File: config.mk
export PLATFORM = asap7
export DESIGN_NAME = audio_i2s_tx
export DESIGN_NICKNAME = d
export VERILOG_FILES = /design/src/rtl/audio_pkg.sv /design/src/rtl/i2s_bclk_divider.sv /design/src/rtl/audio_i2s_tx.sv
export SDC_FILE = /design/constraint.sdc
export NUM_CORES = 1
export LEC_CHECK = 0
export BUFFER_PORTS_ARGS = -buffer_cell BUFx2_ASAP7_75t_R
export CORE_ASPECT_RATIO = 2
export CORE_UTILIZATION = 60
export CORNER = TC
export DETAILED_ROUTE_END_ITERATION = 8
export PLACE_DENSITY_LB_ADDON = 0.25
export SLEW_MARGIN = 20
export SYNTH_ARGS = -nofsm -noshare
export SYNTH_HDL_FRONTEND = slang
export SYNTH_SLANG_ARGS = --single-unit
File: constraint.sdc
# times in ps, capacitances in fF
create_clock -name clk -period 400 [get_ports clk]
set_clock_uncertainty 5 [all_clocks]
set_input_delay 20 -clock clk [delete_from_list [all_inputs] [get_ports clk]]
set_output_delay 20 -clock clk [all_outputs]
set_load 0.5 [all_outputs]
File: src/rtl/audio_pkg.sv
// Shared types and constants for the I2S audio transmitter.
//   SLOT_BITS      bits per I2S channel slot
//   FRAME_BITS     bits per stereo frame (left + right slot)
//   i2s_state_t    transmitter FSM state
//   audio_sample_t 16-bit signed demodulated audio sample
package audio_pkg;

  localparam int unsigned SLOT_BITS  = 32;
  localparam int unsigned FRAME_BITS = 64;

  typedef enum logic {
    IDLE,
    FRAME
  } i2s_state_t;

  typedef logic signed [15:0] audio_sample_t;

endpackage

File: src/rtl/i2s_bclk_divider.sv
// Half-period timer for the I2S bit clock.
//   clk, reset  system clock, synchronous active-high reset
//   clear_i     restart the timer at the beginning of a half period, phase 0
//   run_i       advance the timer (held while the transmitter is idle)
//   tick_o      high during the last clk cycle of a bclk half period
//   phase_o     current bclk half: 0 = low half, 1 = high half
module i2s_bclk_divider #(
  parameter int unsigned HALF_BCLK = 58
) (
  input  logic clk,
  input  logic reset,
  input  logic clear_i,
  input  logic run_i,
  output logic tick_o,
  output logic phase_o
);

  localparam int unsigned CNT_W = (HALF_BCLK > 1) ? $clog2(HALF_BCLK) : 1;
  localparam logic [CNT_W-1:0] CNT_LAST = CNT_W'(HALF_BCLK - 1);

  logic [CNT_W-1:0] cnt_q, cnt_d;
  logic             phase_q, phase_d;
  logic             tick_q;

  // Count clk cycles within a half period; flip phase on wrap.
  always_comb begin
    cnt_d   = cnt_q;
    phase_d = phase_q;
    if (clear_i) begin
      cnt_d   = '0;
      phase_d = 1'b0;
    end else if (run_i) begin
      if (cnt_q == CNT_LAST) begin
        cnt_d   = '0;
        phase_d = ~phase_q;
      end else begin
        cnt_d = cnt_q + CNT_W'(1);
      end
    end
  end

  // Tick is registered from the next count so it lines up with cnt_q == CNT_LAST.
  always_ff @(posedge clk) begin
    if (reset) begin
      cnt_q   <= '0;
      phase_q <= 1'b0;
      tick_q  <= (CNT_LAST == '0);
    end else begin
      cnt_q   <= cnt_d;
      phase_q <= phase_d;
      tick_q  <= (cnt_d == CNT_LAST);
    end
  end

  assign tick_o  = tick_q;
  assign phase_o = phase_q;

endmodule

File: src/rtl/audio_i2s_tx.sv
// Mono-to-stereo I2S master transmitter for the demodulated audio stream.
// Each en32k sample is sent in both the left and right slot of a 64-bit frame.
//   clk, reset  system clock, synchronous active-high reset
//   en32k       one-cycle sample strobe, qualifies in
//   in          signed audio sample
//   mute        store zero instead of in when capturing
//   bclk        I2S bit clock (registered)
//   lrclk       I2S word select, 0 = left, 1 = right (registered)
//   sdata       I2S serial data, MSB first, one-bit delayed (registered)
//   busy        high during every frame cycle
//   overrun     one-cycle pulse when a pending sample is overwritten
module audio_i2s_tx
  import audio_pkg::*;
#(
  parameter int unsigned HALF_BCLK = 58,
  parameter int unsigned WIDTH     = 16
) (
  input  logic             clk,
  input  logic             reset,
  input  logic             en32k,
  input  logic [WIDTH-1:0] in,
  input  logic             mute,
  output logic             bclk,
  output logic             lrclk,
  output logic             sdata,
  output logic             busy,
  output logic             overrun
);

  localparam int unsigned BIT_W  = $clog2(FRAME_BITS);
  localparam int unsigned SLOT_W = $clog2(SLOT_BITS);
  localparam int unsigned IDX_W  = (WIDTH > 1) ? $clog2(WIDTH) : 1;
  localparam logic [BIT_W-1:0] LAST_BIT = BIT_W'(FRAME_BITS - 1);

  i2s_state_t       state_q, state_d;
  logic [BIT_W-1:0] bit_q, bit_d;
  logic [WIDTH-1:0] sample_q, sample_d;
  logic [WIDTH-1:0] pend_q, pend_d;
  logic             pend_vld_q, pend_vld_d;
  logic             bclk_q, bclk_d;
  logic             lrclk_q, lrclk_d;
  logic             sdata_q, sdata_d;
  logic             busy_q, busy_d;
  logic             overrun_q, overrun_d;

  logic             tick;
  logic             phase;
  logic             start_c;
  logic             half_end_c;
  logic             bit_end_c;
  logic             frame_end_c;
  logic [WIDTH-1:0] capture_c;

  // Slot bit s carries sample[WIDTH-s] for 1..WIDTH; slot bit 0 is the I2S delay bit.
  function automatic logic slot_bit(input logic [WIDTH-1:0] smp, input logic [SLOT_W-1:0] s);
    logic [SLOT_W-1:0] off;
    off = SLOT_W'(WIDTH) - s;
    if ((s != '0) && (s <= SLOT_W'(WIDTH))) begin
      return smp[off[IDX_W-1:0]];
    end
    return 1'b0;
  endfunction

  i2s_bclk_divider #(
    .HALF_BCLK (HALF_BCLK)
  ) u_bclk_div (
    .clk     (clk),
    .reset   (reset),
    .clear_i (start_c),
    .run_i   (state_q == FRAME),
    .tick_o  (tick),
    .phase_o (phase)
  );

  assign capture_c   = mute ? '0 : in;
  assign half_end_c  = (state_q == FRAME) && tick;
  assign bit_end_c   = half_end_c && phase;
  assign frame_end_c = bit_end_c && (bit_q == LAST_BIT);

  // Next-state, sample/pending bookkeeping and next output values.
  always_comb begin
    state_d    = state_q;
    bit_d      = bit_q;
    sample_d   = sample_q;
    pend_d     = pend_q;
    pend_vld_d = pend_vld_q;
    overrun_d  = 1'b0;
    bclk_d     = bclk_q;
    lrclk_d    = lrclk_q;
    sdata_d    = sdata_q;
    busy_d     = busy_q;
    start_c    = 1'b0;

    unique case (state_q)
      IDLE: begin
        if (en32k) begin
          start_c  = 1'b1;
          sample_d = capture_c;
          state_d  = FRAME;
        end
      end
      FRAME: begin
        if (frame_end_c) begin
          // A strobe on the last cycle wins over (and overwrites) any pending sample.
          if (en32k) begin
            start_c   = 1'b1;
            sample_d  = capture_c;
            overrun_d = pend_vld_q;
          end else if (pend_vld_q) begin
            start_c  = 1'b1;
            sample_d = pend_q;
          end else begin
            state_d = IDLE;
          end
          pend_vld_d = 1'b0;
        end else begin
          if (bit_end_c) begin
            bit_d = bit_q + BIT_W'(1);
          end
          if (en32k) begin
            pend_d     = capture_c;
            pend_vld_d = 1'b1;
            overrun_d  = pend_vld_q;
          end
        end
      end
      default: state_d = IDLE;
    endcase

    if (start_c) begin
      state_d = FRAME;
      bit_d   = '0;
      bclk_d  = 1'b0;
      lrclk_d = 1'b0;
      sdata_d = 1'b0;
      busy_d  = 1'b1;
    end else if (state_d == IDLE) begin
      bclk_d  = 1'b0;
      lrclk_d = 1'b1;
      sdata_d = 1'b0;
      busy_d  = 1'b0;
    end else begin
      // Outputs reflect the bit/phase of the coming cycle so bclk, lrclk and sdata move together.
      bclk_d  = phase ^ half_end_c;
      lrclk_d = (bit_d >= BIT_W'(SLOT_BITS));
      sdata_d = slot_bit(sample_q, bit_d[SLOT_W-1:0]);
      busy_d  = 1'b1;
    end
  end

  // State and output registers.
  always_ff @(posedge clk) begin
    if (reset) begin
      state_q    <= IDLE;
      bit_q      <= '0;
      sample_q   <= '0;
      pend_q     <= '0;
      pend_vld_q <= 1'b0;
      bclk_q     <= 1'b0;
      lrclk_q    <= 1'b1;
      sdata_q    <= 1'b0;
      busy_q     <= 1'b0;
      overrun_q  <= 1'b0;
    end else begin
      state_q    <= state_d;
      bit_q      <= bit_d;
      sample_q   <= sample_d;
      pend_q     <= pend_d;
      pend_vld_q <= pend_vld_d;
      bclk_q     <= bclk_d;
      lrclk_q    <= lrclk_d;
      sdata_q    <= sdata_d;
      busy_q     <= busy_d;
      overrun_q  <= overrun_d;
    end
  end

  assign bclk    = bclk_q;
  assign lrclk   = lrclk_q;
  assign sdata   = sdata_q;
  assign busy    = busy_q;
  assign overrun = overrun_q;

endmodule

# Word-level counts from Yosys, hierarchy flattened
# Index checks and enable logic that the tools add are counted.
# op_classes
n_addsub	3
n_lt_le_gt_ge	3
eq_ne	6
muxes	32
n_bitwise	7
reduce_logical	14
# ops
op	n
two-way mux 16 bit	5
two-way mux 6 bit	6
one-hot mux 16 bit (2 select lines)	1
== test 6 bit (second input constant)	3
two-way mux 1 bit	17
adder 6 x 1 -> 6 bit (second input constant)	2
greater-or-equal comparator 6 bit (second input constant)	1
inverter 1 bit	6
AND reduction 3 bit	2
OR reduction 3 bit	2
<= comparator 5 bit (second input constant)	1
< comparator 4 x 5 -> 1 bit (second input constant)	1
nonzero test 5 bit	1
binary-select mux 1 bit (select 4 bit)	1
logical AND 1 bit	4
one-hot mux 1 bit (2 select lines)	2
AND reduction 2 bit	2
OR reduction 4 bit	1
subtractor 1 x 4 -> 4 bit (first input constant)	1
inequality test 3 x 2 -> 1 bit (second input constant)	1
inequality test 2 x 1 -> 1 bit (second input constant)	1
inequality test 2 bit (second input constant)	1
nonzero test 2 bit	1
OR reduction 2 bit	1
bitwise XOR 1 bit	1
# totals
reg_bits	53
input_bits	20
out_inout_bits	5
word_cells	78

# Depth between registers and ports, before layout
# Gate-level depths: netlist of the first run.
# logic_depth
ltp_word	12
ltp_mapped	9
ltp_nobuf	6

# Cells and area by module
# A second synthesis of the first run with hierarchy kept.
# unflattened
cells_unflattened	287
area_unflattened_um2	40.008
# modules_own_cells
module	n_inst	cells_per_inst	area_per_inst_um2	seq_area_each_um2
audio_i2s_tx	1	250	34.584	12.830
i2s_bclk_divider	1	37	5.424	2.333

# Worst setup path before layout of the first run
# Ideal clock, no wire load.
# synth_timing
path_type	register to register
from	register u_bclk_div.phase_q (netlist: u_bclk_div.phase_o)
to	register sdata_q (netlist: sdata)
setup_ps	21.3
arrival_ps	292.1
required_time_ps	373.7
setup_slack_ps	81.6
stages_incl_launch_ff	10
n_path_buf	3
period_less_slack_ps	318.4
cell_sequence	DFFHQNx1 > BUFx6f > OR5x1 > BUFx6f > OR2x2 > BUFx6f > AO21x1 > OA211x2 > AO32x1 > AOI211x1
# synth_between
elab_chain_len	11
elab_cells_between_ends	22
cone_classes	add/sub (1); order compare (1); mux (13); bitwise (2); reduce/logical (5)
# synth_rtl
element	line	rtl
from (decl)	i2s_bclk_divider.sv:22	logic phase_q, phase_d;
from (signal assigned)	i2s_bclk_divider.sv:50	phase_q <= phase_d;
logical AND 1 bit (*)	audio_i2s_tx.sv:77	assign bit_end_c = half_end_c && phase;
branches (longest 10 deep; another with subtractor 1 x 4 -> 4 bit)	--	
to (signal assigned)	audio_i2s_tx.sv:172	sdata_q <= sdata_d;
to (decl)	audio_i2s_tx.sv:42	logic sdata_q, sdata_d;
# Every way passes the cells marked *. The select of a mux whose other input is x is not followed.
# A chain may end at the register's enable or synchronous reset.

# Worst setup path in the final report of the first run
# layout_timing
from	register u_bclk_div.phase_q (netlist: u_bclk_div.phase_o)
to	register sample_q[13]
# layout_between
elab_chain_len	4
# layout_rtl
element	line	rtl
logical AND 1 bit	audio_i2s_tx.sv:77	
logical AND 1 bit	audio_i2s_tx.sv:78	assign frame_end_c = bit_end_c && (bit_q == LAST_BIT);
inequality test 2 x 1 -> 1 bit (no source line)	--	
AND reduction 3 bit (no source line)	--	
to (signal assigned)	audio_i2s_tx.sv:167	sample_q <= sample_d;
to (decl)	audio_i2s_tx.sv:37	logic [WIDTH-1:0] sample_q, sample_d;
# No other way between the ends.

==> impl_metrics.prom, run 1 <==
# TYPE chip_impl_metric gauge
chip_impl_metric{name="via_per_inst",unit=""} 6.69
chip_impl_info{name="timing.critical_path.cells",value="OR5x1 -> NOR2x2 -> AO22x1 -> OA211x2 -> AOI211x1"} 1
chip_impl_info{name="layout.cells.most_common",value="DFFHQNx1_ASAP7_75t_R"} 1
chip_impl_info{name="worst_hold_path.endpoint",value="pend_q[6]$_SDFFE_PP0P_"} 1
chip_impl_info{name="crit_path_kind",value="flop to flop"} 1
chip_impl_metric{name="setup_slack",unit="ps"} 27.2
chip_impl_info{name="worstSetupStartpointType",value="flop"} 1
chip_impl_info{name="final_cell_mix",value="DFFHQNx1_ASAP7_75t_R (52), BUFx2_ASAP7_75t_R (45), INVx1_ASAP7_75t_R (36), AOI211x1_ASAP7_75t_R (33), OR3x1_ASAP7_75t_R (24)"} 1
chip_impl_metric{name="synth_area",unit="um^2"} 42.2
chip_impl_metric{name="detail_route.wl_per_cell",unit="um"} 1.76
chip_impl_metric{name="grt_max_degree",unit=""} 36
chip_impl_metric{name="reg2reg_slack",unit="ps"} 27
chip_impl_metric{name="routabilityCongestion",unit=""} 0.533
chip_impl_metric{name="die-width",unit="um"} 7.93
chip_impl_metric{name="layout.area.seq",unit="um^2"} 15.2
chip_impl_metric{name="crit_arrival",unit="ps"} 411
chip_impl_metric{name="grt_pass1_vias",unit=""} 2791
chip_impl_info{name="slowest_stage",value="DFFHQNx1_ASAP7_75t_R"} 1
chip_impl_metric{name="clock_tree.htree_level_count",unit=""} 2
chip_impl_metric{name="postSynthAreaPerCell",unit="um^2"} 0.138
chip_impl_metric{name="grt_use_m4",unit="%"} 2.04
chip_impl_metric{name="detail_route.wirelength",unit="um"} 745
chip_impl_metric{name="design.portCount",unit=""} 25
chip_impl_metric{name="layout.cells.non_filler",unit=""} 424
chip_impl_metric{name="die_height",unit="um"} 13.9
chip_impl_metric{name="hold_depth",unit=""} 5
chip_impl_metric{name="drv_slew",unit=""} 0
chip_impl_info{name="holdCritPathClass",value="input port to flop"} 1
chip_impl_metric{name="grt.overflow.total",unit=""} 0
chip_impl_metric{name="cts.reportedPaths.clkPinSlew",unit="ps"} 28
chip_impl_metric{name="track_usage",unit="%"} 9.01
chip_impl_info{name="status",value="complete, no violations"} 1
chip_impl_metric{name="max_clock_freq",unit="GHz"} 2.68
chip_impl_metric{name="fin_nets",unit=""} 357
chip_impl_metric{name="n_fill_cell",unit=""} 363
chip_impl_metric{name="multi_input_area",unit="um^2"} 23.3
chip_impl_metric{name="antenna_cells",unit=""} 0
chip_impl_metric{name="holdWs",unit="ps"} 8.29
chip_impl_metric{name="ff_latch_count_synth",unit=""} 52
chip_impl_metric{name="power_density",unit="nW/um^2"} 6190
chip_impl_metric{name="synthesis.instances",unit=""} 306
chip_impl_metric{name="drive_gt1_share",unit="%"} 37.9
chip_impl_metric{name="postSynthNetCount",unit=""} 326
chip_impl_metric{name="setup_viol",unit=""} 0
chip_impl_metric{name="seq_area_frac_synth",unit="%"} 36.0
chip_impl_metric{name="crit_path_max_fanout",unit=""} 17
chip_impl_info{name="cts_root_buffer",value="BUFx4_ASAP7_75t_R"} 1
chip_impl_metric{name="drv.max_cap_violation_count",unit=""} 0
chip_impl_metric{name="detailedRoute.firstPassIterationCount",unit=""} 3
chip_impl_metric{name="gr-usage-m3",unit="%"} 21.4
chip_impl_info{name="tritoncts",value="done"} 1
chip_impl_metric{name="start_util",unit="%"} 61.7
chip_impl_metric{name="worst_slew_pin_slew",unit="ps"} 140
chip_impl_metric{name="ir_drop",unit="mV"} 5.35
chip_impl_metric{name="syn_to_final_growth",unit="%"} 11.3
chip_impl_metric{name="design.core.area",unit="um^2"} 68.3
chip_impl_metric{name="dr_total_vias",unit=""} 2835
chip_impl_metric{name="hpwl",unit="um"} 557
chip_impl_metric{name="drtAntennaViolNets",unit=""} 0
chip_impl_metric{name="dieArea",unit="um^2"} 110
chip_impl_metric{name="report.power.total",unit="uW"} 291
chip_impl_info{name="reg2reg_to",value="sample_q[13]$_SDFFE_PP0P_"} 1
chip_impl_metric{name="worst_r2r_path_depth",unit=""} 5
chip_impl_info{name="reg2reg_start",value="u_bclk_div.phase_o$_SDFFE_PP0P_"} 1
chip_impl_metric{name="dpl.cell_count",unit=""} 397
chip_impl_metric{name="hold_violations",unit=""} 0
chip_impl_metric{name="clock_path_buffers",unit=""} 2
chip_impl_metric{name="clkLatencyLatePin",unit="ps"} 59
chip_impl_metric{name="pre_cts_slack",unit="ps"} 34.1
chip_impl_metric{name="clock_sinks",unit=""} 52
chip_impl_metric{name="yosysWarnings",unit=""} 1
chip_impl_metric{name="routing_usage_on_m2",unit="%"} 15.9
chip_impl_metric{name="detail_route.drc_violations",unit=""} 0
chip_impl_info{name="grt_setup_unrepaired",value="no"} 1
chip_impl_metric{name="detail_route.iter0.violations",unit=""} 65
chip_impl_metric{name="grt_pass1_wl",unit="mm"} 1.26
chip_impl_metric{name="maxSlewHeadroom",unit="%"} 56.3
chip_impl_metric{name="post_synth_num_cell_types",unit=""} 36
chip_impl_metric{name="row_count",unit=""} 43
chip_impl_metric{name="leakage_component_of_the_power",unit="nW"} 37.4
chip_impl_metric{name="resized_after_cts",unit=""} 0
chip_impl_metric{name="port_buffers",unit=""} 24
chip_impl_metric{name="numCtsBuffers",unit=""} 5
chip_impl_info{name="top_usage_layer",value="M3"} 1
chip_impl_metric{name="fin_tns_setup",unit="ps"} 0
chip_impl_metric{name="worst_ep_required_time",unit="ps"} 439
chip_impl_info{name="critPathCaptureType",value="flop"} 1
chip_impl_metric{name="slowest_delay",unit="ps"} 84
chip_impl_info{name="worstHoldStart",value="in[6]"} 1
chip_impl_metric{name="finalCriticalPeriod",unit="ps"} 373
chip_impl_metric{name="period_share",unit="%"} 93.2
==> cell type report <==
type	count	area share [%]
flip-flops and latches	52	32.3
well taps	86	5.34
inverters	36	3.36
multi-input cells	194	49.7
clock buffers	8	1.65
repair buffers	48	7.61
==> registers in the layout (all words and copies together) (netlist names), 6 cells and up <==
| register | flops |
|---|---|
| pend_q | 16 |
| sample_q | 16 |
| u_bclk_div.cnt_q | 6 |
| bit_q | 6 |
==> metrics by stage <==
stage	util [%]	instance area [um^2]
detailed placement	65.5	44.8
global placement	65.5	44.8
global route	68.7	46.9
CTS	68.7	46.9
finish	68.7	46.9
floorplan	-	42.2
==> logic make-up after synthesis <==
family	Yosys count	share of synthesized area (%)
flops	52	36.0
buf+inv	60	8.68
xor+xnor	6	2.32
fa+ha+maj	1	0.311
compound gates	107	34.9
simple gates	80	17.8
==> how the worst max path moves through the flow <==
stage / startpoint / slack, ps / to
floorplan: u_bclk_div.phase_o$_SDFFE_PP0P_ / 82 / sdata$_SDFF_PP0_
global placement: u_bclk_div.phase_o$_SDFFE_PP0P_ / 39 / sdata$_SDFF_PP0_
detailed placement: u_bclk_div.phase_o$_SDFFE_PP0P_ / 34 / sdata$_SDFF_PP0_
CTS: u_bclk_div.phase_o$_SDFFE_PP0P_ / 28 / sample_q[5]$_SDFFE_PP0P_
global route: u_bclk_div.phase_o$_SDFFE_PP0P_ / 12 / sample_q[12]$_SDFFE_PP0P_
finish: u_bclk_div.phase_o$_SDFFE_PP0P_ / 27 / sample_q[13]$_SDFFE_PP0P_
==> synthesized netlist by cell type (all sizes together) <==
master | count | area, um^2
OAI22 | 1 | 0.146
OA21 | 20 | 2.04
OA31 | 1 | 0.219
BUF | 24 | 2.08
AO22 | 1 | 0.131
INV | 36 | 1.57
AO32 | 4 | 0.467
AO221 | 1 | 0.146
OR3 | 24 | 2.10
XNOR2 | 2 | 0.335
NAND2 | 7 | 0.671
NOR2 | 8 | 0.758
AOI211 | 33 | 5.77
AND3 | 10 | 0.889
NOR3 | 2 | 0.321
OR2 | 6 | 0.525
AND4 | 4 | 0.408
OR4 | 9 | 0.919
OAI21 | 5 | 0.583
DFFHQN | 52 | 15.2
AOI22 | 1 | 0.146
OA211 | 21 | 2.45
AO21 | 10 | 0.875
AO211 | 5 | 1.17
OR5 | 1 | 0.117
AND2 | 9 | 0.787
XOR2 | 4 | 0.642
MAJ | 1 | 0.131
AO31 | 1 | 0.233
AOI21 | 3 | 0.350
==> routing by layer <==
| metal | routed length [um] | vias to the layer above |
|---|---|---|
| M2 | 240 | 1550 |
| M4 | 32 | 26 |
| M5 | 26 | 0 |
| M3 | 446 | 95 |
| M7 | 0 | - |
| M6 | 0 | 0 |
| M1 | - | 1164 |
==> critical path, delay by kind of cell, from the launching register on <==
kind / cells / cell delay (ps)
flops: 1 / 84
compound gates: 3 / 142
simple gates: 2 / 119
==> power breakdown <==
part	leakage [nW]	switching, mW	internal, mW
registers	11.6	0.00556	0.162
clock network	0.870	0.0472	0.0322
logic	25.0	0.0223	0.0208
total	37.4	0.0750	0.216
==> timing repair <==
item,in CTS,in global routing
setup buffers,0,0
hold buffers,19,0
hold endpoints to repair,22,0
No activity file was read; power rests on OpenSTA's default activity.
==> run 2: changes to the inputs <==
Clock period 400 ps to 350 ps, I/O delays scaled along.
==> run 2 against run 1 <==
  * Wire length grew 5.1%
  * First-iteration DRC count down 18%
  * Setup slack lost 12 ps
  * Sequential share of layout area down 0.97 points
  * Maximum frequency up 11%
  * Sequential power rose by 14%
  * Sequential cell count unchanged
  * Final cell count up 1.9%
  * Core utilization grew 2.1 points
  * Die area stayed put
==> impl_metrics.prom, run 2 (synthesis results as in run 1) <==
# TYPE chip_impl_metric gauge
chip_impl_metric{name="gr-usage-m3",unit="%"} 23.3
chip_impl_metric{name="layout.cells.non_filler",unit=""} 432
chip_impl_info{name="slowest_stage",value="DFFHQNx1_ASAP7_75t_R"} 1
chip_impl_metric{name="routing_usage_on_m2",unit="%"} 16.4
chip_impl_info{name="reg2reg_to",value="sample_q[13]$_SDFFE_PP0P_"} 1
chip_impl_metric{name="netSwitchingPower",unit="uW"} 93.0
chip_impl_metric{name="design.portCount",unit=""} 25
chip_impl_metric{name="detail_route.wl_per_cell",unit="um"} 1.81
chip_impl_metric{name="detail_route.wirelength",unit="um"} 783
chip_impl_metric{name="grt_max_degree",unit=""} 33
chip_impl_info{name="cts_root_buffer",value="BUFx4_ASAP7_75t_R"} 1
chip_impl_metric{name="final_area",unit="um^2"} 48.4
chip_impl_info{name="critPathCaptureType",value="flop"} 1
chip_impl_info{name="final_cell_mix",value="DFFHQNx1_ASAP7_75t_R (52), BUFx2_ASAP7_75t_R (44), INVx1_ASAP7_75t_R (36), AOI211x1_ASAP7_75t_R (33), OR3x1_ASAP7_75t_R (24)"} 1
chip_impl_metric{name="crit_arrival",unit="ps"} 375
chip_impl_metric{name="dieArea",unit="um^2"} 110
chip_impl_metric{name="routabilityCongestion",unit=""} 0.530
chip_impl_metric{name="clock_tree.htree_level_count",unit=""} 2
chip_impl_info{name="worst_path_dominant_cell_family",value="compound AO/OA/AOI/OAI gates"} 1
chip_impl_metric{name="start_util",unit="%"} 61.7
chip_impl_info{name="largest_registers",value="pend_q (16), sample_q (16)"} 1
chip_impl_metric{name="worst_r2r_path_depth",unit=""} 6
chip_impl_metric{name="share_seq_of_total_power",unit="%"} 49.5
chip_impl_metric{name="hold_violations",unit=""} 0
chip_impl_metric{name="grt_pass1_vias",unit=""} 2870
chip_impl_metric{name="grt.overflow.total",unit=""} 0
chip_impl_info{name="reg2reg_start",value="u_bclk_div.tick_o$_SDFF_PP0_"} 1
chip_impl_metric{name="resized_after_cts",unit=""} 0
chip_impl_info{name="status",value="complete, no violations"} 1
chip_impl_metric{name="place_area",unit="um^2"} 45.4
chip_impl_metric{name="worst_slew_pin_slew",unit="ps"} 113
chip_impl_metric{name="period_share",unit="%"} 95.8
chip_impl_info{name="endpoint",value="sample_q[13]$_SDFFE_PP0P_"} 1
chip_impl_metric{name="detail_route.drc_violations",unit=""} 0
chip_impl_metric{name="drv_slew",unit=""} 0
chip_impl_metric{name="max_clock_freq",unit="GHz"} 2.98
chip_impl_metric{name="hpwl",unit="um"} 584
chip_impl_metric{name="via_per_inst",unit=""} 6.68
chip_impl_metric{name="track_usage",unit="%"} 9.49
chip_impl_info{name="crit_path_kind",value="flop to flop"} 1
chip_impl_info{name="grt_setup_unrepaired",value="no"} 1
chip_impl_metric{name="antenna_cells",unit=""} 0
chip_impl_info{name="layout.cells.most_common",value="DFFHQNx1_ASAP7_75t_R"} 1
chip_impl_metric{name="clock_sinks",unit=""} 52
chip_impl_metric{name="post-cts-setup-buffers",unit=""} 0
chip_impl_metric{name="die-width",unit="um"} 7.93
chip_impl_metric{name="worst_ep_required_time",unit="ps"} 390
chip_impl_metric{name="detail_route.iter0.violations",unit=""} 53
chip_impl_metric{name="crit_path_max_fanout",unit=""} 17
chip_impl_metric{name="drtAntennaViolNets",unit=""} 0
chip_impl_metric{name="maxSlewHeadroom",unit="%"} 64.8
chip_impl_metric{name="setup_viol",unit=""} 0
chip_impl_metric{name="dpl.cell_count",unit=""} 404
chip_impl_info{name="tritoncts",value="done"} 1
chip_impl_metric{name="numCtsBuffers",unit=""} 5
chip_impl_metric{name="drv.max_cap_violation_count",unit=""} 0
chip_impl_metric{name="internal_power",unit="uW"} 295
chip_impl_metric{name="cts.reportedPaths.clkPinSlew",unit="ps"} 31
chip_impl_metric{name="power_density",unit="nW/um^2"} 8020
chip_impl_metric{name="reg2reg_slack",unit="ps"} 15
chip_impl_metric{name="drive_gt1_share",unit="%"} 39.3
chip_impl_metric{name="row_count",unit=""} 43
chip_impl_info{name="holdCritPathClass",value="input port to flop"} 1
chip_impl_metric{name="worst-path-stages",unit=""} 6
chip_impl_metric{name="combPwrFrac",unit="%"} 13.1
chip_impl_metric{name="fin_tns_setup",unit="ps"} 0
chip_impl_metric{name="design.core.area",unit="um^2"} 68.3
chip_impl_metric{name="grt_pass1_wl",unit="mm"} 1.32
chip_impl_metric{name="leakage_component_of_the_power",unit="nW"} 40.2
chip_impl_info{name="worstSetupStartpointType",value="flop"} 1
chip_impl_metric{name="detailedRoute.firstPassIterationCount",unit=""} 4
chip_impl_info{name="startpoint_of_the_most_critical_setup_path",value="u_bclk_div.tick_o$_SDFF_PP0_"} 1
chip_impl_metric{name="clkLatencyLatePin",unit="ps"} 60
chip_impl_info{name="timing.critical_path.cells",value="OR5x1 -> BUFx3 -> NOR2x2 -> AO22x1 -> OA211x2 -> AOI211x1"} 1
chip_impl_metric{name="p_clk_share",unit="%"} 37.4
chip_impl_metric{name="fin_nets",unit=""} 365
chip_impl_metric{name="clock_path_buffers",unit=""} 2
chip_impl_metric{name="power_switching_share",unit="%"} 24.0
chip_impl_metric{name="dr_total_vias",unit=""} 2885
chip_impl_metric{name="port_buffers",unit=""} 24
chip_impl_metric{name="syn_to_final_growth",unit="%"} 14.8
chip_impl_metric{name="n_fill_cell",unit=""} 342
chip_impl_metric{name="die_height",unit="um"} 13.9
chip_impl_metric{name="worst-path-buf-inv",unit=""} 1
chip_impl_metric{name="ir_drop",unit="mV"} 6.75
chip_impl_metric{name="report.power.total",unit="uW"} 388
chip_impl_metric{name="slowest_delay",unit="ps"} 74
chip_impl_info{name="top_usage_layer",value="M3"} 1
chip_impl_metric{name="finalCriticalPeriod",unit="ps"} 335
chip_impl_metric{name="grt_use_m4",unit="%"} 1.96
-- run 2: cell count changes in the layout (fill, tap and decap cells not counted), sizes merged --
cell | previous run | this run
BUF | 56 | 63
INV | 36 | 37
-- run 2: worst reg2reg max path, stage by stage, from the launching register on --
cell and delay (ps):
DFFHQNx1_ASAP7_75t_R 74, OR5x1_ASAP7_75t_R 33, BUFx3_ASAP7_75t_R 30, NOR2x2_ASAP7_75t_R 29, AO22x1_ASAP7_75t_R 66, OA211x2_ASAP7_75t_R 66, AOI211x1_ASAP7_75t_R 15
-- run 2: what timing repair did --
| item | in CTS | in global routing |
|---|---|---|
| hold endpoints to repair | 18 | 0 |
| setup endpoints to repair | 0 | 0 |
| hold buffers | 20 | 0 |
-- run 2: how the worst min path moves through the flow --
stage / start / endpoint / depth (start not counted)
CTS: in[6] / pend_q[6]$_SDFFE_PP0P_ / 5
detailed placement: en32k / overrun$_SDFF_PP0_ / 2
global placement: en32k / overrun$_SDFF_PP0_ / 2
finish: in[1] / sample_q[1]$_SDFFE_PP0P_ / 5
floorplan: en32k / overrun$_SDFF_PP0_ / 1
global route: in[7] / pend_q[7]$_SDFFE_PP0P_ / 5
-- run 2: area by class of cell --
type                       instances  area (um^2)  area share, %
clock buffer                       7         1.39           2.86
clock inverter                     1        0.102          0.211
inverter                          36         1.57           3.25
multi-input combinational        194         23.3           48.2
sequential                        52         15.2           31.3
tap                               86         2.51           5.18
timing repair buffer              56         4.32           8.92
-- run 2: power by group through the flow --
stage	registers, mW	clock network (mW)	logic, mW
after detailed placement	0.200	0	0.0467
after global routing	0.193	0.150	0.0535
final	0.192	0.145	0.0507
after CTS	0.192	0.146	0.0507
after floorplan	0.198	0	0.0390
after global placement	0.200	0	0.0462
-- run 2: stage by stage --
stage	hold slack [ps]	util, %	setup WS (ps)
floorplan	15.1	-	31.6
global placement	43.8	66.5	21.3
detailed placement	44.1	66.5	20.2
CTS	2.46	70.8	16.1
global route	2.98	70.8	3.56
finish	4.13	70.8	14.7
-- run 2: metal layers --
layer  up-vias  routed length, um
M4          20                 33
M3          97                482
M7           -                  0
M5           0                 26
M2        1588                240
M1        1180                  -
M6           0                  0
==> run 3: changes to the inputs <==
Settings changed: SETUP_SLACK_MARGIN set to 40.0.
==> run 3 against run 2 <==
  * Register-to-register slack improved by 23 ps
  * Critical path type unchanged
  * Highest routed layer unchanged
  * Wire length increased by 1.1%
  * Largest power group unchanged
  * Clock-buffer cell count up 1
==> impl_metrics.prom, run 3 (synthesis results as in run 1) <==
# TYPE chip_impl_metric gauge
chip_impl_metric{name="worst-path-buf-inv",unit=""} 1
chip_impl_metric{name="drive_gt1_share",unit="%"} 43.3
chip_impl_metric{name="layout.cells.non_filler",unit=""} 444
chip_impl_info{name="cts_root_buffer",value="BUFx4_ASAP7_75t_R"} 1
chip_impl_metric{name="syn_to_final_growth",unit="%"} 16.8
chip_impl_metric{name="drv.max_cap_violation_count",unit=""} 0
chip_impl_metric{name="worst_ep_required_time",unit="ps"} 390
chip_impl_info{name="slowest_stage",value="DFFHQNx1_ASAP7_75t_R"} 1
chip_impl_metric{name="slowest_delay",unit="ps"} 64
chip_impl_metric{name="routabilityCongestion",unit=""} 0.532
chip_impl_metric{name="grt.overflow.total",unit=""} 0
chip_impl_metric{name="worst_slew_pin_slew",unit="ps"} 114
chip_impl_metric{name="track_usage",unit="%"} 9.39
chip_impl_metric{name="setup_slack",unit="ps"} 37.4
chip_impl_metric{name="ir_drop",unit="mV"} 6.87
chip_impl_metric{name="crit_path_max_fanout",unit=""} 9
chip_impl_info{name="timing.critical_path.cells",value="OR5x1 -> BUFx6f -> OR3x1 -> AO21x2 -> OR2x2 -> AO32x1 -> AOI211x1"} 1
chip_impl_metric{name="detail_route.wl_per_cell",unit="um"} 1.78
chip_impl_metric{name="drv_slew",unit=""} 0
chip_impl_metric{name="cts.reportedPaths.clkPinSlew",unit="ps"} 28
chip_impl_info{name="critPathCaptureType",value="flop"} 1
chip_impl_info{name="crit_path_kind",value="flop to flop"} 1
chip_impl_metric{name="antenna_cells",unit=""} 0
chip_impl_info{name="largest_registers",value="pend_q (16), sample_q (16)"} 1
chip_impl_metric{name="grt_max_degree",unit=""} 33
chip_impl_metric{name="design.portCount",unit=""} 25
chip_impl_metric{name="leakage_component_of_the_power",unit="nW"} 42.4
chip_impl_metric{name="maxSlewHeadroom",unit="%"} 64.3
chip_impl_metric{name="fin_tns_setup",unit="ps"} 0
chip_impl_metric{name="detail_route.wirelength",unit="um"} 792
chip_impl_metric{name="detail_route.drc_violations",unit=""} 0
chip_impl_metric{name="start_util",unit="%"} 61.7
chip_impl_info{name="worstHoldStart",value="in[13]"} 1
chip_impl_info{name="worst_path_dominant_cell_family",value="simple AND/OR/NAND/NOR gates"} 1
chip_impl_metric{name="reg2reg_slack",unit="ps"} 37
chip_impl_info{name="reg2reg_to",value="sdata$_SDFF_PP0_"} 1
chip_impl_metric{name="dieArea",unit="um^2"} 110
chip_impl_metric{name="design.core.area",unit="um^2"} 68.3
chip_impl_metric{name="finalCriticalPeriod",unit="ps"} 313
chip_impl_info{name="tritoncts",value="done"} 1
chip_impl_metric{name="grt_pass1_vias",unit=""} 2920
chip_impl_info{name="reg2reg_start",value="u_bclk_div.tick_o$_SDFF_PP0_"} 1
chip_impl_metric{name="clock_tree.htree_level_count",unit=""} 2
chip_impl_info{name="grt_setup_unrepaired",value="yes"} 1
chip_impl_metric{name="numCtsBuffers",unit=""} 5
chip_impl_metric{name="detailedRoute.firstPassIterationCount",unit=""} 3
chip_impl_metric{name="port_buffers",unit=""} 24
chip_impl_metric{name="row_count",unit=""} 43
chip_impl_metric{name="hold_depth",unit=""} 5
chip_impl_metric{name="worst_r2r_path_depth",unit=""} 7
chip_impl_metric{name="power_density",unit="nW/um^2"} 6800
chip_impl_metric{name="hpwl",unit="um"} 565
chip_impl_metric{name="drtAntennaViolNets",unit=""} 0
chip_impl_info{name="status",value="complete, no violations"} 1
chip_impl_metric{name="grt_pass1_wl",unit="mm"} 1.31
chip_impl_metric{name="die-width",unit="um"} 7.93
chip_impl_metric{name="hold_violations",unit=""} 0
chip_impl_metric{name="fin_nets",unit=""} 377
chip_impl_metric{name="crit_arrival",unit="ps"} 353
chip_impl_metric{name="pre_cts_slack",unit="ps"} 17.4
chip_impl_metric{name="clock_sinks",unit=""} 52
chip_impl_metric{name="clock_path_buffers",unit=""} 2
chip_impl_info{name="final_cell_mix",value="DFFHQNx1_ASAP7_75t_R (52), BUFx2_ASAP7_75t_R (46), INVx1_ASAP7_75t_R (36), AOI211x1_ASAP7_75t_R (33), OR3x1_ASAP7_75t_R (23)"} 1
chip_impl_metric{name="dpl.cell_count",unit=""} 404
chip_impl_info{name="layout.cells.most_common",value="DFFHQNx1_ASAP7_75t_R"} 1
chip_impl_metric{name="max_clock_freq",unit="GHz"} 3.20
chip_impl_info{name="worst_hold_path.endpoint",value="pend_q[13]$_SDFFE_PP0P_"} 1
chip_impl_metric{name="clkLatencyLatePin",unit="ps"} 58
chip_impl_metric{name="period_share",unit="%"} 89.3
chip_impl_metric{name="setup_viol",unit=""} 0
chip_impl_metric{name="die_height",unit="um"} 13.9
chip_impl_metric{name="dr_total_vias",unit=""} 2932
chip_impl_metric{name="via_per_inst",unit=""} 6.60
chip_impl_info{name="worstSetupStartpointType",value="flop"} 1
chip_impl_info{name="holdCritPathClass",value="input port to flop"} 1
chip_impl_metric{name="report.power.total",unit="uW"} 335
chip_impl_metric{name="detail_route.iter0.violations",unit=""} 52
-- run 3: cell types whose count changed in the layout (fill, tap and decap cells not counted), moves of 2 or more --
cell / delta
BUFx24_ASAP7_75t_R: -2
BUFx6f_ASAP7_75t_R: +3
BUFx2_ASAP7_75t_R: +2
BUFx3_ASAP7_75t_R: +9
-- run 3: worst max path at each step --
stage / from / endpoint / slack [ps] / cells past startpoint
floorplan: u_bclk_div.phase_o$_SDFFE_PP0P_ / sdata$_SDFF_PP0_ / 32 / 9
global placement: u_bclk_div.phase_o$_SDFFE_PP0P_ / sdata$_SDFF_PP0_ / 18 / 7
detailed placement: u_bclk_div.phase_o$_SDFFE_PP0P_ / sdata$_SDFF_PP0_ / 17 / 7
CTS: state_q$_SDFF_PP0_ / sdata$_SDFF_PP0_ / 41 / 7
global route: state_q$_SDFF_PP0_ / sdata$_SDFF_PP0_ / 30 / 7
finish: u_bclk_div.tick_o$_SDFF_PP0_ / sdata$_SDFF_PP0_ / 37 / 7
-- run 3: worst reg2reg max path: stages (launching register included) --
cell and delay (ps):
DFFHQNx1_ASAP7_75t_R 64, OR5x1_ASAP7_75t_R 55, BUFx6f_ASAP7_75t_R 27, OR3x1_ASAP7_75t_R 41
AO21x2_ASAP7_75t_R 36, OR2x2_ASAP7_75t_R 26, AO32x1_ASAP7_75t_R 32, AOI211x1_ASAP7_75t_R 15
-- run 3: area by class of cell --
cell class	count	area (um^2)
timing repair buffer	68	5.54
clock buffer	8	0.773
sequential	52	15.2
multi-input combinational	194	23.7
inverter	36	1.57
fill	345	19.1
tap	86	2.51
-- run 3: power breakdown --
| part | switching [mW] | internal, mW |
|---|---|---|
| Clock | 0.0539 | 0.0369 |
| Sequential | 0.00652 | 0.186 |
| Combinational | 0.0265 | 0.0254 |
| Total | 0.0870 | 0.248 |
-- run 3: what timing repair did --
item | CTS | global route
hold buffers | 20 | 0
endpoints found under the hold margin | 19 | 0
gates cloned | 0 | 0
resized for setup | 10 | 3
setup buffers | 5 | 7
setup endpoints to repair | 34 | 7
pin swaps | 2 | 7
-- run 3: through the flow --
step / util, % / area (um^2) / hold slack [ps]
after detailed placement: 66.5 / 45.4 / 43.7
after floorplan: - / 42.2 / 15.1
after global placement: 66.5 / 45.4 / 42.7
final: 72.1 / 49.2 / 6.90
after CTS: 71.0 / 48.5 / 7.22
after global routing: 72.1 / 49.2 / 7.85
-- run 3: routing by layer --
layer  up-vias  wire (um)  GRT usage (%)
M5           0         25           2.91
M2        1614        250           16.9
M6           0          0              0
M3          95        484           22.8
M4          20         31           1.96
M7           -          0              0
M1        1203          -              -
